<file path="src/rtl/hc_sr04_scanner.sv">
`default_nettype none
// +--------------------------------------------------------------------------+
// | Module   : hc_sr04_scanner                                               |
// | Purpose  : Round-robin multi-channel HC-SR04 ultrasonic ranger with a    |
// |            built-in microsecond/centimetre timebase. One sensor is       |
// |            pinged at a time. Each echo pulse width is converted to cm,   |
// |            with timeout, saturation and a one-cycle result strobe.       |
// | Ports    : clk        - system clock, rising edge                         |
// |            rst        - synchronous reset, active-high                    |
// |            en_i       - 1 = keep scanning, 0 = park after current ping    |
// |            echo_i     - asynchronous echo pins, one per sensor            |
// |            trigger_o  - trigger pins, at most one bit high               |
// |            range_o    - last result per channel (cm), ch k at k*RW       |
// |            timeout_o  - 1 = last ping of that channel timed out          |
// |            valid_o    - one-cycle strobe, a new result was written       |
// |            valid_ch_o - channel of the result while valid_o=1            |
// | Revision : 1.0 - initial release                                         |
// +--------------------------------------------------------------------------+
module hc_sr04_scanner #(
  parameter int CLK_HZ      = 50000000,
  parameter int CHANNELS    = 2,
  parameter int RANGE_WIDTH = 16,
  parameter int TRIG_US     = 10,
  parameter int US_PER_CM   = 58,
  parameter int TIMEOUT_US  = 30000,
  parameter int GAP_US      = 60000,
  parameter int CH_W        = (CHANNELS > 1) ? $clog2(CHANNELS) : 1
) (
  input  logic                            clk,
  input  logic                            rst,
  input  logic                            en_i,
  input  logic [CHANNELS-1:0]             echo_i,
  output logic [CHANNELS-1:0]             trigger_o,
  output logic [CHANNELS*RANGE_WIDTH-1:0] range_o,
  output logic [CHANNELS-1:0]             timeout_o,
  output logic                            valid_o,
  output logic [CH_W-1:0]                 valid_ch_o
);

  localparam int c_div    = CLK_HZ / 1000000;
  localparam int c_pw     = (c_div > 1) ? $clog2(c_div) : 1;
  localparam int c_us_max = (TIMEOUT_US > GAP_US) ?
                            ((TIMEOUT_US > TRIG_US) ? TIMEOUT_US : TRIG_US) :
                            ((GAP_US > TRIG_US) ? GAP_US : TRIG_US);
  localparam int c_uw     = $clog2(c_us_max + 1);
  localparam int c_sw     = (US_PER_CM > 1) ? $clog2(US_PER_CM) : 1;

  localparam logic [c_pw-1:0]        c_presc_last = c_pw'(c_div - 1);
  localparam logic [c_uw-1:0]        c_trig_last  = c_uw'(TRIG_US - 1);
  localparam logic [c_uw-1:0]        c_tout_last  = c_uw'(TIMEOUT_US - 1);
  localparam logic [c_uw-1:0]        c_gap_last   = c_uw'(GAP_US - 1);
  localparam logic [c_sw-1:0]        c_sub_last   = c_sw'(US_PER_CM - 1);
  localparam logic [CH_W-1:0]        c_ch_last    = CH_W'(CHANNELS - 1);
  localparam logic [RANGE_WIDTH-1:0] c_rng_max    = '1;

  localparam logic [2:0] c_st_idle = 3'd0;
  localparam logic [2:0] c_st_trig = 3'd1;
  localparam logic [2:0] c_st_wait = 3'd2;
  localparam logic [2:0] c_st_meas = 3'd3;
  localparam logic [2:0] c_st_done = 3'd4;
  localparam logic [2:0] c_st_tout = 3'd5;
  localparam logic [2:0] c_st_gap  = 3'd6;

  logic [2:0]                      state_q, state_d;
  logic [CH_W-1:0]                 ch_q, ch_d;
  logic [c_pw-1:0]                 presc_q, presc_d;
  logic [c_uw-1:0]                 us_q, us_d;
  logic [c_uw-1:0]                 tot_q, tot_d;
  logic [c_sw-1:0]                 sub_q, sub_d;
  logic [RANGE_WIDTH-1:0]          cm_q, cm_d;
  logic [CHANNELS-1:0]             sync1_q, echo_s_q, echo_p_q;
  logic [CHANNELS-1:0]             trigger_q, trigger_d;
  logic [CHANNELS*RANGE_WIDTH-1:0] range_q;
  logic [CHANNELS-1:0]             timeout_q;
  logic                            valid_q;
  logic [CH_W-1:0]                 valid_ch_q;

  logic sel_s, sel_p, rise, fall, us_tick, xfer, result;

  // Only the channel currently being pinged is looked at.
  always_comb begin
    sel_s = 1'b0;
    sel_p = 1'b0;
    for (int k = 0; k < CHANNELS; k++) begin
      if (ch_q == CH_W'(k)) begin
        sel_s = echo_s_q[k];
        sel_p = echo_p_q[k];
      end
    end
  end

  assign rise    = sel_s & ~sel_p;
  assign fall    = ~sel_s & sel_p;
  assign us_tick = (presc_q == c_presc_last);

  always_comb begin
    state_d = state_q;
    ch_d    = ch_q;
    case (state_q)
      c_st_idle: if (en_i) state_d = c_st_trig;
      c_st_trig: if (us_tick && us_q == c_trig_last) state_d = c_st_wait;
      // tot_q spans WAIT_RISE and MEASURE so the timeout covers the whole echo.
      c_st_wait: begin
        if (rise)                                  state_d = c_st_meas;
        else if (us_tick && tot_q == c_tout_last)  state_d = c_st_tout;
      end
      c_st_meas: begin
        if (fall)                                  state_d = c_st_done;
        else if (us_tick && tot_q == c_tout_last)  state_d = c_st_tout;
      end
      c_st_done,
      c_st_tout: state_d = c_st_gap;
      c_st_gap: begin
        if (us_tick && us_q == c_gap_last) begin
          state_d = c_st_idle;
          ch_d    = (ch_q == c_ch_last) ? '0 : ch_q + 1'b1;
        end
      end
      default:   state_d = c_st_idle;
    endcase
  end

  // Timebase restarts on every transition so each timed state is N*DIV cycles.
  assign xfer = (state_d != state_q);

  always_comb begin
    presc_d = (xfer || us_tick) ? '0 : presc_q + 1'b1;
    us_d    = xfer ? '0 : (us_tick ? us_q + 1'b1 : us_q);
    tot_d   = '0;
    if (state_q == c_st_wait || state_q == c_st_meas)
      tot_d = us_tick ? tot_q + 1'b1 : tot_q;

    sub_d = sub_q;
    cm_d  = cm_q;
    // The tick landing on the falling-edge cycle still counts toward cm.
    if (state_q == c_st_meas && us_tick) begin
      if (sub_q == c_sub_last) begin
        sub_d = '0;
        cm_d  = (cm_q == c_rng_max) ? cm_q : cm_q + 1'b1;
      end else begin
        sub_d = sub_q + 1'b1;
      end
    end
    if (xfer)                sub_d = '0;
    if (state_q == c_st_wait) cm_d = '0;

    for (int k = 0; k < CHANNELS; k++)
      trigger_d[k] = (state_d == c_st_trig) && (ch_d == CH_W'(k));
  end

  assign result = (state_d == c_st_done) || (state_d == c_st_tout);

  always_ff @(posedge clk) begin
    if (rst) begin
      state_q    <= c_st_idle;
      ch_q       <= '0;
      presc_q    <= '0;
      us_q       <= '0;
      tot_q      <= '0;
      sub_q      <= '0;
      cm_q       <= '0;
      sync1_q    <= '0;
      echo_s_q   <= '0;
      echo_p_q   <= '0;
      trigger_q  <= '0;
      range_q    <= '0;
      timeout_q  <= '0;
      valid_q    <= 1'b0;
      valid_ch_q <= '0;
    end else begin
      state_q   <= state_d;
      ch_q      <= ch_d;
      presc_q   <= presc_d;
      us_q      <= us_d;
      tot_q     <= tot_d;
      sub_q     <= sub_d;
      cm_q      <= cm_d;
      sync1_q   <= echo_i;
      echo_s_q  <= sync1_q;
      echo_p_q  <= echo_s_q;
      trigger_q <= trigger_d;
      valid_q   <= result;
      if (result) begin
        valid_ch_q <= ch_q;
        for (int k = 0; k < CHANNELS; k++) begin
          if (ch_q == CH_W'(k)) begin
            range_q[k*RANGE_WIDTH +: RANGE_WIDTH] <= (state_d == c_st_tout) ? c_rng_max : cm_d;
            timeout_q[k] <= (state_d == c_st_tout);
          end
        end
      end
    end
  end

  assign trigger_o  = trigger_q;
  assign range_o    = range_q;
  assign timeout_o  = timeout_q;
  assign valid_o    = valid_q;
  assign valid_ch_o = valid_ch_q;

endmodule
`default_nettype wire
</file>
<file path="config.mk">
export PLATFORM = asap7
export DESIGN_NAME = hc_sr04_scanner
export DESIGN_NICKNAME = d
export VERILOG_FILES = /design/src/rtl/hc_sr04_scanner.sv
export SDC_FILE = /design/constraint.sdc
export NUM_CORES = 1
export LEC_CHECK = 0
export ABC_AREA = 1
export BUFFER_PORTS_ARGS = -buffer_cell BUFx2_ASAP7_75t_R
export CORE_MARGIN = 1
export CORE_UTILIZATION = 40
export CORNER = TC
export DETAILED_ROUTE_END_ITERATION = 8
export GPL_TIMING_DRIVEN = 0
export SETUP_SLACK_MARGIN = 15.0
export SYNTH_ARGS = -nofsm -noshare
export SYNTH_HDL_FRONTEND = slang
export SYNTH_SLANG_ARGS = --single-unit
</file>
<file path="constraint.sdc">
# times in ps, capacitances in fF
create_clock -name clk -period 500 [get_ports clk]
set_clock_uncertainty 20 [all_clocks]
set_input_delay 25 -clock clk [delete_from_list [all_inputs] [get_ports clk]]
set_output_delay 25 -clock clk [all_outputs]
set_load 2 [all_outputs]
</file>
==> out/results.tsv, run 1 <==
stage	metric	value	unit
run_status	status	finished clean	
cts	numClockSinks	108	
cts	holdBufCountCts	9	
power_and_ir_drop	power_density	4490	mW/mm^2
drt	drt_iter0_drc	75	
final_layout	final_layout_size_suffix_gt1_share	27.7	%
cts	clock_latency	69	ps
synthesis	synth-simple-area-share	36.6	%
cts	cts_resized	0	
floorplan	die_area	274	sq um
power_and_ir_drop	leakage	83.7	nW
sta	fin_crit_sh	82.1	%
drt	wl	1420	um
drt	vias	5194	
sta	fin_tns_setup	0	ps
final_layout	num-fill-cells	1089	
cts	ctsRootBufferMaster	BUFx4	
synthesis	ys_seq_area_share	37.1	%
cts	cts_buffers	9	
synthesis	synth_xor_area_share	3.21	%
floorplan	start_util	40.8	%
synthesis	synth_ff_type	DFFHQNx1	
global_route	track_usage	6.47	%
worst_setup_path	crit_path_max_fanout	10	
cts	clock_path_buffers	2	
global_route	overflow	0	
global_route	grt_util_m3	13.4	%
final_layout	final_util	45.0	%
synthesis	synth_comb_area_leader	simple AND/OR/NAND/NOR gates	
synthesis	syn_area	84.9	sq um
worst_setup_path	endpoint_kind	flop	
worst_setup_path	crit_type	flop to flop	
sta	hold_slack	13.0	ps
global_route	use_m4	1.74	%
worst_setup_path	critPathLaunchType	flop	
global_route	grt_max_degree	19	
worst_setup_path	arrival	445	ps
global_route	grt_pass1_wl	2380	um
synthesis	yosys.area.top_type	DFFHQNx1	
worst_setup_path	r2r_slack	90	ps
cts	cts_tree	built	
floorplan	die_width	16.6	um
sta	finalMaxSlewViolations	0	
placement	place.port_buffers	41	
synthesis	syn_inst	657	
synthesis	yosysWarnings	1	
floorplan	coreArea	208	sq um
floorplan	ios	43	
drt	avgViaCountPerCell	6.25	
placement	routabilityCongestion	0.555	
drt	wire_per_inst	1.70	um
synthesis	syn_nets	662	
synthesis	synthArstFlopShare	0	%
synthesis	synth_adder_area_share	0	%
sta	finalCriticalPeriod	410	ps
synthesis	yosys.cell_count.top_type	INVx1	
drt	firstDrtPassIters	3	
drt	route.detailed.drc	0	
final_layout	area_growth	10.1	%
drt	ant_nets	0	
synthesis	avgSynthCellArea	0.129	sq um
global_route	grt.busiest_layer	M2	
final_layout	diodes	0	
cts	htreeDepth	3	
global_route	m2_usage	14.7	%
floorplan	fp.dieH	16.6	um
global_route	grt_pass1_vias	5133	
power_and_ir_drop	vdd_drop_max	0.00147	V
sta	fmax	2.44	GHz
cts	clk_pin_slew	32	ps
synthesis	ys_top_cells_by_count	119 x INVx1, 108 x DFFHQNx1, 61 x NOR2x1	
cts	cts_setup_buffers	0	
sta	hold_viol	0	
final_layout	layout.nets	725	
synthesis	ys_types	34	
floorplan	fp-row-count	53	
placement	dp_hpwl	1110	um
sta	slew_headroom	72.2	%
worst_hold_path	hp-class	input pin to flop	
synthesis	synth-compound-area-share	14.4	%
sta	worstMarginPinSlew	88.9	ps
synthesis	synthTopCellsByArea	DFFHQNx1 37%, NOR2x1 6.3%, AOI21x1 6.2%, INVx1 6.1%, NAND2x1 4.9%	
job	maxCapViolations	0	
synthesis	yosys.area.top_type_share	37.1	%
synthesis	ys_ff_latch	108	
sta	grt_setup_unrepaired	false	
worst_setup_path	cp.required	534	ps
sta	setup-violations-final	0	
-- final cells by class --
| type | count | area (sq um) | area share (%) |
|---|---|---|---|
| buffer | 16 | 1.60 | 1.72 |
| clock buffer | 11 | 1.15 | 1.23 |
| clock inverter | 5 | 0.539 | 0.577 |
| inverter | 129 | 5.80 | 6.21 |
| multi-input combinational | 404 | 46.0 | 49.2 |
| sequential | 108 | 31.5 | 33.7 |
| tap | 106 | 3.09 | 3.31 |
| timing repair buffer | 52 | 3.79 | 4.06 |
-- worst max-delay path: stages (launching register included) --
cell      delay (ps)
DFFHQNx1          81
INVx3             18
NAND2x2           17
NOR3x2            28
AND3x4            36
NAND2x2           13
NOR2x1            16
NAND2x1           20
NAND2x2           18
NAND2x2           29
OAI21x1           38
BUFx6f            39
AOI21x1           14
-- through the flow --
stage | instance area (sq um) | std cells | total power [mW] | worst slack [ps]
floorplan | 84.9 | 657 | 0.289 | 128
global placement | 91.0 | 804 | 0.292 | 91.2
detailed placement | 91.0 | 804 | 0.292 | 87.3
CTS | 93.3 | 829 | 0.423 | 83.9
global route | 93.5 | 831 | 0.430 | 67.3
finish | 93.5 | 831 | 0.420 | 89.6
-- per-layer routing --
metal	routed length (um)	vias to the layer above
M1	-	2197
M2	604	2847
M3	716	120
M4	68	30
M5	27	0
M6	0	0
M7	0	-
-- path summary, 6_finish.rpt --
check / endpoint / from / cells after the start
worst max-delay path: range_o[21]$_SDFFE_PP0P_ / presc_q[0]$_SDFF_PP0_ / 12
worst min-delay path: trigger_o[0]$_SDFF_PP0_ / en_i / 6
worst max register to register: range_o[21]$_SDFFE_PP0P_ / presc_q[0]$_SDFF_PP0_ / 12
worst min register to register: echo_s_q[0]$_SDFF_PP0_ / sync1_q[0]$_SDFF_PP0_ / 1
-- kinds of logic after synthesis --
family	after synthesis
flops	108
buf+inv	145
compound gates	111
simple gates	276
xor+xnor	17
-- power by group --
| part | internal, mW | total (mW) | switching [mW] |
|---|---|---|---|
| registers | 0.255 | 0.257 | 0.00177 |
| clock network | 0.0467 | 0.138 | 0.0915 |
| logic | 0.00875 | 0.0247 | 0.0159 |
| total | 0.310 | 0.420 | 0.109 |
-- layout by cell type, fill, tap and decap left out, types with 3 or more instances in the layout --
cell      Yosys  layout
AND5x1        3       3
NOR3x2       11      11
BUFx4         0       9
INVx1       119     119
INVx6         0       4
AND4x1       14      14
NAND3x1      23      23
OA21x2       18      18
AOI22x1       9       9
BUFx4f        1       3
OR3x1         8       8
XOR2x2       14      14
NAND2x2       5       5
AND3x1       25      25
NAND2x1      48      48
DFFHQNx1    108     108
BUFx3         4       4
AND2x2       46      46
BUFx2         8      60
INVx2         9       9
OAI21x1      13      13
NOR2x1       61      61
AOI21x1      45      45
AO21x1       25      25
XNOR2x2       3       3
NOR3x1       21      21
-- sequential cells by signal, indices dropped and copies added (netlist names) --
name and flops:
timeout_o 2, sub_q 6, cm_q 16, valid_o 1, presc_q 6, us_q 16, valid_ch_o 1, sync1_q 2
ch_q 1, state_q 3, echo_s_q 2, tot_q 16, echo_p_q 2, trigger_o 2, range_o 32
Power figures use the tool's default switching activity.
==> run 2, diff against run 1 <==
--- a/config.mk
+++ b/config.mk
@@ -5,7 +5,7 @@
 export SDC_FILE = /design/constraint.sdc
 export NUM_CORES = 1
 export LEC_CHECK = 0
-export ABC_AREA = 1
+export ABC_AREA = 0
 export BUFFER_PORTS_ARGS = -buffer_cell BUFx2_ASAP7_75t_R
 export CORE_MARGIN = 1
 export CORE_UTILIZATION = 40
==> constraint.sdc (replaced) <==
# times in ps, capacitances in fF
create_clock -name clk -period 380 [get_ports clk]
set_clock_uncertainty 20 [all_clocks]
set_input_delay 19 -clock clk [delete_from_list [all_inputs] [get_ports clk]]
set_output_delay 19 -clock clk [all_outputs]
set_load 2 [all_outputs]
==> run 2 against run 1 <==
Compared with the run above: the flow now finishes with violations (setup timing); hold slack worse by 5.4 ps; first-iteration DRC count down 24%; worst setup slack worse by 100 ps; sequential share of layout area up 0.46 points; global-route usage up 1.3 points; synthesized area down 9.6%; power up 45%; combinational power up 41%; synthesized cell count down 16%; non-clock buffer count up 61; flip-flop and latch count unchanged; via count up 4.1%.
==> out/results.tsv, run 2 <==
stage	metric	value	unit	change
run_status	status	complete, but fails checks		
run_status	violations	setup timing		
sta	fin_tns_setup	-295	ps	-295 ps
final_layout	diodes	0		unchanged
global_route	grt_pass1_wl	2480	um	+4.3%
synthesis	ys_top_cells_by_count	108 x DFFHQNx1, 58 x INVx1, 49 x NAND2x1		
synthesis	synthTopCellsByArea	DFFHQNx1 41%, NAND2x1 5.6%, OR3x1 4.7%, AOI221x1 3.7%, XOR2x2 3.6%		
final_layout	area_growth	20.2	%	
final_layout	layout_common_cells	107 x DFFHQNx1, 71 x BUFx2, 58 x INVx1, 41 x NAND2x1, 40 x OR3x1		
sta	fin_ws	-12.1	ps	-102 ps
worst_setup_path	cpPeakStageDelay	59	ps	-23 ps
worst_hold_path	worstHoldPathCells	5		-1
worst_setup_path	worst_r2r_endpoint	range_o[14]$_SDFFE_PP0P_		
cts	clock_latency	68	ps	about the same
cts	ctsRootBufferMaster	BUFx4		
synthesis	avgSynthCellArea	0.139	sq um	+7.6%
worst_setup_path	path_cells	OR2x2, OR5x1, OR5x1, NAND2x1, AOI21x1, BUFx6f, BUFx6f, OR3x2, BUFx6f, NAND2x1		
synthesis	synth_ff_type	DFFHQNx1		
final_layout	final_layout_size_suffix_gt1_share	39.6	%	+12 points
drt	ant_nets	0		unchanged
drt	avgViaCountPerCell	7.02		+12%
synthesis	syn_area	76.7	sq um	-9.6%
worst_setup_path	r2r_slack	-12	ps	-102 ps
cts	clk_pin_slew	32	ps	about the same
cts	htreeDepth	3		unchanged
worst_hold_path	hp-class	input pin to flop		
worst_setup_path	arrival	429	ps	-16 ps
floorplan	fp.dieH	15.9	um	-4.3%
synthesis	syn_nets	557		-16%
final_layout	layout.nets	669		-7.7%
final_layout	largest_reg_flops	32		unchanged
sta	hold_viol	0		unchanged
worst_setup_path	cpMaxStageDelayCell	DFFHQNx1		
placement	dp_hpwl	1090	um	-2.3%
synthesis	ys_seq_area_share	41.0	%	+3.9 points
cts	cts_buffers	9		unchanged
placement	pre_cts_slack	-70.7	ps	-158 ps
final_layout	final_common_cell	DFFHQNx1		
worst_setup_path	crit_path_max_fanout	5		-5
floorplan	ios	43		unchanged
drt	wl_m3	775	um	+8.2%
floorplan	die_area	251	sq um	-8.5%
worst_setup_path	r2r-start	presc_q[4]$_SDFF_PP0_		
drt	vias	5409		+4.1%
power_and_ir_drop	vdd_drop_max	0.00244	V	+66%
sta	fin_crit_sh	103	%	+21 points
floorplan	fp-row-count	51		-3.8%
power_and_ir_drop	leakage	91.8	nW	+9.6%
global_route	grt_pass1_vias	5085		-0.94%
sta	worstMarginPinSlew	63.3	ps	-25.6 ps
synthesis	ys_types	36		+5.9%
sta	finalMaxSlewViolations	0		unchanged
worst_setup_path	cp.depth	10		-2
worst_setup_path	path_buf_inv	3		+1
drt	drt_iter0_drc	57		-24%
cts	numClockSinks	108		unchanged
global_route	track_usage	7.75	%	+1.3 points
placement	place.port_buffers	41		unchanged
worst_hold_path	hold_end	trigger_o[0]$_SDFF_PP0_		
worst_setup_path	crit_family	simple AND/OR/NAND/NOR gates		
floorplan	start_util	40.3	%	-0.52 points
drt	wl_m4	104	um	+53%
cts	clock_path_buffers	2		unchanged
synthesis	yosys.cell_count.top_type	DFFHQNx1		
worst_setup_path	crit_type	flop to flop		
drt	wire_per_inst	2.05	um	+20%
sta	slew_headroom	80.2	%	+8.0 points
power_and_ir_drop	power_density	6590	mW/mm^2	+47%
worst_setup_path	endpoint_kind	flop		
global_route	grt_max_degree	19		unchanged
synthesis	yosys.area.top_type_share	41.0	%	+3.9 points
drt	wl_m2	672	um	+11%
synthesis	yosys.area.top_type	DFFHQNx1		
sta	finalCriticalPeriod	392	ps	-18.3 ps
global_route	overflow	0		unchanged
synthesis	synthArstFlopShare	0	%	unchanged
drt	firstDrtPassIters	4		+1
job	maxCapViolations	0		unchanged
sta	fmax	2.55	GHz	+4.7%
worst_setup_path	crit_start	presc_q[4]$_SDFF_PP0_		
drt	wl	1580	um	+11%
worst_hold_path	min-delay-start	en_i		
drt	route.detailed.drc	0		unchanged
floorplan	coreArea	190	sq um	-8.4%
worst_setup_path	r2r_cells	10		-2
worst_setup_path	critPathLaunchType	flop		
sta	grt_setup_unrepaired	true		
floorplan	die_width	15.9	um	-4.3%
synthesis	yosysWarnings	1		unchanged
placement	routabilityCongestion	0.556		+0.27%
worst_setup_path	cpMostUsedCell	BUFx6f		
worst_setup_path	cp.required	417	ps	-118 ps
synthesis	syn_inst	552		-16%
synthesis	ys_ff_latch	108		unchanged
power_and_ir_drop	p_total	608	uW	+45%
sta	setup-violations-final	54		+54
cts	cts_tree	built		
[run 2: cell count changes after synthesis, moves of 13 or more]
cell	change
INVx1	-61
AOI21x1	-38
NOR2x1	-36
OR3x1	+33
AND2x2	-28
NAND3x1	-21
NOR3x1	-19
OR5x1	+18
OR4x1	+16
AOI221x1	+14
BUFx2	+14
OR2x2	+14
OA22x2	+13
[run 2: logic make-up after synthesis]
family / Yosys count / share of synthesized area [%]
AO/OA/AOI/OAI: 89 / 15.2
XOR/XNOR: 24 / 5.02
AND/OR/NAND/NOR: 245 / 32.3
flip-flops: 108 / 41.0
buffers and inverters: 86 / 6.46
[run 2: metrics by stage]
| step | hold WS [ps] | util (%) | area [sq um] | instances |
|---|---|---|---|---|
| after global routing | 4.99 | 48.5 | 92.3 | 771 |
| after detailed placement | 22.2 | 43.5 | 82.9 | 695 |
| after floorplan | 5.05 | - | 76.9 | 552 |
| after CTS | 4.99 | 47.5 | 90.4 | 759 |
| after global placement | 22.0 | 43.5 | 82.9 | 695 |
| final | 7.60 | 48.5 | 92.3 | 771 |
[run 2: per-layer routing]
layer / vias to the layer above / GRT usage, % / share of wire, %
M1: 2176 / - / -
M2: 2987 / 17.9 / 43
M3: 226 / 15.7 / 49
M4: 20 / 2.46 / 6.6
M5: 0 / 1.67 / 1.5
M6: 0 / 0 / 0
M7: - / 0 / 0
[run 2: what timing repair did]
action,4_1_cts,5_1_grt
setup endpoints to repair,67,65
resized for setup,24,10
hold buffers,12,0
setup buffers,32,12
endpoints found under the hold margin,23,0
pin swaps,14,10
cloned,4,0
[run 2: worst max path at each step]
stage	slack, ps	end
3_3_place_gp	-69	sub_q[5]$_SDFFE_PP0P_
2_1_floorplan	-34	presc_q[3]$_SDFF_PP0_
4_1_cts	-9	presc_q[1]$_SDFF_PP0_
6_report	-12	range_o[14]$_SDFFE_PP0P_
5_1_grt	-20	presc_q[2]$_SDFF_PP0_
3_5_place_dp	-71	sub_q[4]$_SDFFE_PP0P_
[run 2: cell type report]
cell class | instances | area [sq um]
plain buffers | 28 | 2.76
clock buffers | 13 | 2.11
clock inverters | 3 | 0.350
fillers | 969 | 98.1
inverters | 58 | 2.54
multi-input cells | 358 | 41.3
flip-flops and latches | 108 | 31.5
well taps | 102 | 2.97
repair buffers | 101 | 8.69
[run 2: worst reg2reg max path, stage by stage, from the launching register on]
cell      delay [ps]
DFFHQNx1          59
OR2x2             30
OR5x1             56
OR5x1             59
NAND2x1           19
AOI21x1           18
BUFx6f            23
BUFx6f            17
OR3x2             42
BUFx6f            26
NAND2x1           13
[run 2: power by group]
part | total (mW) | leakage [nW] | internal, mW | switching [mW]
clock network | 0.237 | 3.41 | 0.117 | 0.120
registers | 0.336 | 23.7 | 0.335 | 0.00129
logic | 0.0349 | 64.6 | 0.0162 | 0.0187
total | 0.608 | 91.8 | 0.468 | 0.140
==> run 3, diff against run 2 <==
--- a/config.mk
+++ b/config.mk
@@ -7,11 +7,13 @@
 export LEC_CHECK = 0
 export ABC_AREA = 0
 export BUFFER_PORTS_ARGS = -buffer_cell BUFx2_ASAP7_75t_R
+export CORE_ASPECT_RATIO = 1.5
 export CORE_MARGIN = 1
 export CORE_UTILIZATION = 40
 export CORNER = TC
 export DETAILED_ROUTE_END_ITERATION = 8
 export GPL_TIMING_DRIVEN = 0
+export PLACE_DENSITY = 0.65
 export SETUP_SLACK_MARGIN = 15.0
 export SYNTH_ARGS = -nofsm -noshare
 export SYNTH_HDL_FRONTEND = slang
==> run 3 against run 2 <==
Compared with the run above: the run still ends with setup timing unresolved; clock-buffer cell count unchanged; fmax about the same; register-to-register slack about the same; flip-flop and latch count unchanged; worst setup slack worse by 0.091 ps; combinational power down 6.6%; critical path depth down 1; hold slack better by 3.6 ps; critical path type unchanged; largest cell class unchanged.
==> out/results.tsv, run 3 (synthesis gave the netlist of run 2 again) <==
stage	metric	value	unit	change
placement	pre_cts_slack	-76.6	ps	-5.90 ps
worst_setup_path	crit_path_max_fanout	5		unchanged
sta	worstMarginPinSlew	62.8	ps	-0.553 ps
placement	place.port_buffers	41		unchanged
power_and_ir_drop	vdd_drop_max	0.00333	V	+36%
drt	wl_m2	541	um	-19%
power_and_ir_drop	leakage	94.3	nW	+2.7%
cts	cts_tree	built		
final_layout	area_growth	21.9	%	
final_layout	layout.nets	670		+0.15%
worst_setup_path	crit_type	flop to flop		
drt	wl_m4	92	um	-12%
cts	clk_pin_slew	33	ps	about the same
sta	finalCriticalPeriod	392	ps	+0.0909 ps
worst_setup_path	cpMaxStageDelayCell	DFFHQNx1		
global_route	grt_max_degree	19		unchanged
drt	wl_m3	904	um	+17%
power_and_ir_drop	power_density	6710	mW/mm^2	+1.7%
sta	slew_headroom	80.4	%	+0.17 points
global_route	grt.busiest_layer	M3		
sta	fmax	2.55	GHz	about the same
run_status	violations	setup timing		
global_route	grt_pass1_vias	5223		+2.7%
worst_setup_path	cpMostUsedCell	OR5x1		
job	maxCapViolations	0		unchanged
final_layout	final_layout_size_suffix_gt1_share	40.3	%	+0.69 points
global_route	overflow	0		unchanged
global_route	grt_util_m3	18.4	%	+2.7 points
worst_setup_path	r2r-start	presc_q[4]$_SDFF_PP0_		
final_layout	largest_reg_flops	32		unchanged
drt	vias	5360		-0.91%
drt	wire_per_inst	2.01	um	-1.9%
drt	drt_iter0_drc	74		+30%
sta	hold_slack	11.2	ps	+3.62 ps
global_route	m2_usage	14.5	%	-3.4 points
worst_setup_path	critPathLaunchType	flop		
final_layout	final_common_cell	DFFHQNx1		
floorplan	fp-row-count	62		+22%
floorplan	fp.dieH	19.0	um	+20%
cts	clock_latency	69	ps	about the same
floorplan	ios	43		unchanged
sta	fin_ws	-12.1	ps	-0.0909 ps
cts	cts_buffers	9		unchanged
cts	numClockSinks	108		unchanged
global_route	grt_pass1_wl	2520	um	+1.4%
sta	finalMaxSlewViolations	0		unchanged
cts	ctsRootBufferMaster	BUFx4		
cts	clock_path_buffers	2		unchanged
worst_setup_path	arrival	428	ps	about the same
drt	firstDrtPassIters	4		unchanged
run_status	status	complete, but fails checks		
sta	fin_crit_sh	103	%	about the same
placement	routabilityCongestion	0.568		+2.1%
worst_setup_path	cpPeakStageDelay	58	ps	about the same
final_layout	final_util	49.8	%	+1.3 points
floorplan	coreArea	188	sq um	-1.2%
sta	setup-violations-final	50		-7.4%
worst_setup_path	endpoint_kind	flop		
drt	avgViaCountPerCell	6.75		-3.8%
worst_setup_path	path_cells	OR2x2, OR5x1, BUFx3, OR5x1, AND2x4, AOI21x1, XNOR2x2, BUFx6f, AND5x1		
global_route	track_usage	7.77	%	+0.023 points
worst_setup_path	worst_r2r_endpoint	us_q[12]$_SDFFE_PP0P_		
drt	route.detailed.drc	0		unchanged
drt	wl	1590	um	+1.0%
floorplan	die_area	252	sq um	+0.45%
sta	grt_setup_unrepaired	true		
drt	ant_nets	0		unchanged
placement	dp_hpwl	1130	um	+4.1%
worst_setup_path	cp.required	416	ps	about the same
final_layout	diodes	0		unchanged
worst_hold_path	hp-class	input pin to flop		
floorplan	start_util	40.8	%	+0.50 points
global_route	use_m4	1.48	%	-0.99 points
worst_setup_path	crit_start	presc_q[4]$_SDFF_PP0_		
worst_setup_path	r2r_cells	9		-1
worst_setup_path	r2r_slack	-12	ps	about the same
worst_hold_path	min-delay-start	echo_i[1]		
final_layout	layout_common_cells	107 x DFFHQNx1, 70 x BUFx2, 58 x INVx1, 41 x BUFx3, 40 x OR3x1		
cts	htreeDepth	3		unchanged
sta	hold_viol	0		unchanged
worst_setup_path	critical_path.endpoint	us_q[12]$_SDFFE_PP0P_		
floorplan	die_width	13.3	um	-16%
[run 3: cell types whose count changed in the layout (fill, tap and decap cells not counted), sizes merged]
cell     change
BUF          +1
CKINVDC      +1
INV          -1
[run 3: metal layers]
metal | vias up | part of all wire, %
M1 | 2178 | -
M2 | 2901 | 34
M3 | 239 | 57
M4 | 42 | 5.8
M5 | 0 | 3.5
M6 | 0 | 0
M7 | - | 0
[run 3: final cells by class]
cell class | instances | area (sq um)
Clock buffer | 13 | 2.43
Buffer | 28 | 2.96
Clock inverter | 3 | 0.496
Sequential cell | 108 | 31.5
Multi-Input combinational cell | 358 | 41.2
Timing Repair Buffer | 102 | 8.85
Fill cell | 947 | 94.4
Tap cell | 124 | 3.62
Inverter | 58 | 2.54
[run 3: timing repair]
| action | in CTS | in global routing |
|---|---|---|
| endpoints found under the setup margin | 68 | 68 |
| pin swaps | 16 | 21 |
| hold buffers | 12 | 0 |
| resized for setup | 30 | 9 |
| hold endpoints to repair | 13 | 0 |
| gates cloned | 3 | 0 |
| setup buffers | 38 | 8 |
[run 3: critical path: cells and delay by family, from the launching register on]
family | cells | cell delay, ps
AOI/OAI and AO/OA | 1 | 23
DFF | 1 | 58
and+or+nand+nor | 5 | 187
buffers and inverters | 2 | 47
xor gates and xnor gates | 1 | 42
[run 3: through the flow]
stage	setup TNS (ps)	std cells	power (mW)	cell area (sq um)
3_3_place_gp	-3219	717	0.377	83.5
4_1_cts	-355	786	0.629	92.5
5_1_grt	-834	794	0.639	93.6
6_report	-363	794	0.628	93.6
3_5_place_dp	-3407	717	0.377	83.5
2_1_floorplan	-1068	552	0.372	76.9
[run 3: worst min path at each step]
stage / to / slack [ps] / depth (start not counted)
5_1_grt: sync1_q[1]$_SDFF_PP0_ / 8 / 6
3_3_place_gp: sync1_q[0]$_SDFF_PP0_ / 22 / 2
4_1_cts: sync1_q[0]$_SDFF_PP0_ / 9 / 6
3_5_place_dp: sync1_q[0]$_SDFF_PP0_ / 22 / 2
6_report: sync1_q[1]$_SDFF_PP0_ / 11 / 6
2_1_floorplan: sync1_q[0]$_SDFF_PP0_ / 5 / 1
[run 3: where the power goes]
part | leakage, nW | internal, mW | total [mW] | switching (mW)
logic | 66.7 | 0.0146 | 0.0326 | 0.0179
clock network | 3.88 | 0.137 | 0.259 | 0.121
registers | 23.7 | 0.335 | 0.336 | 0.00134
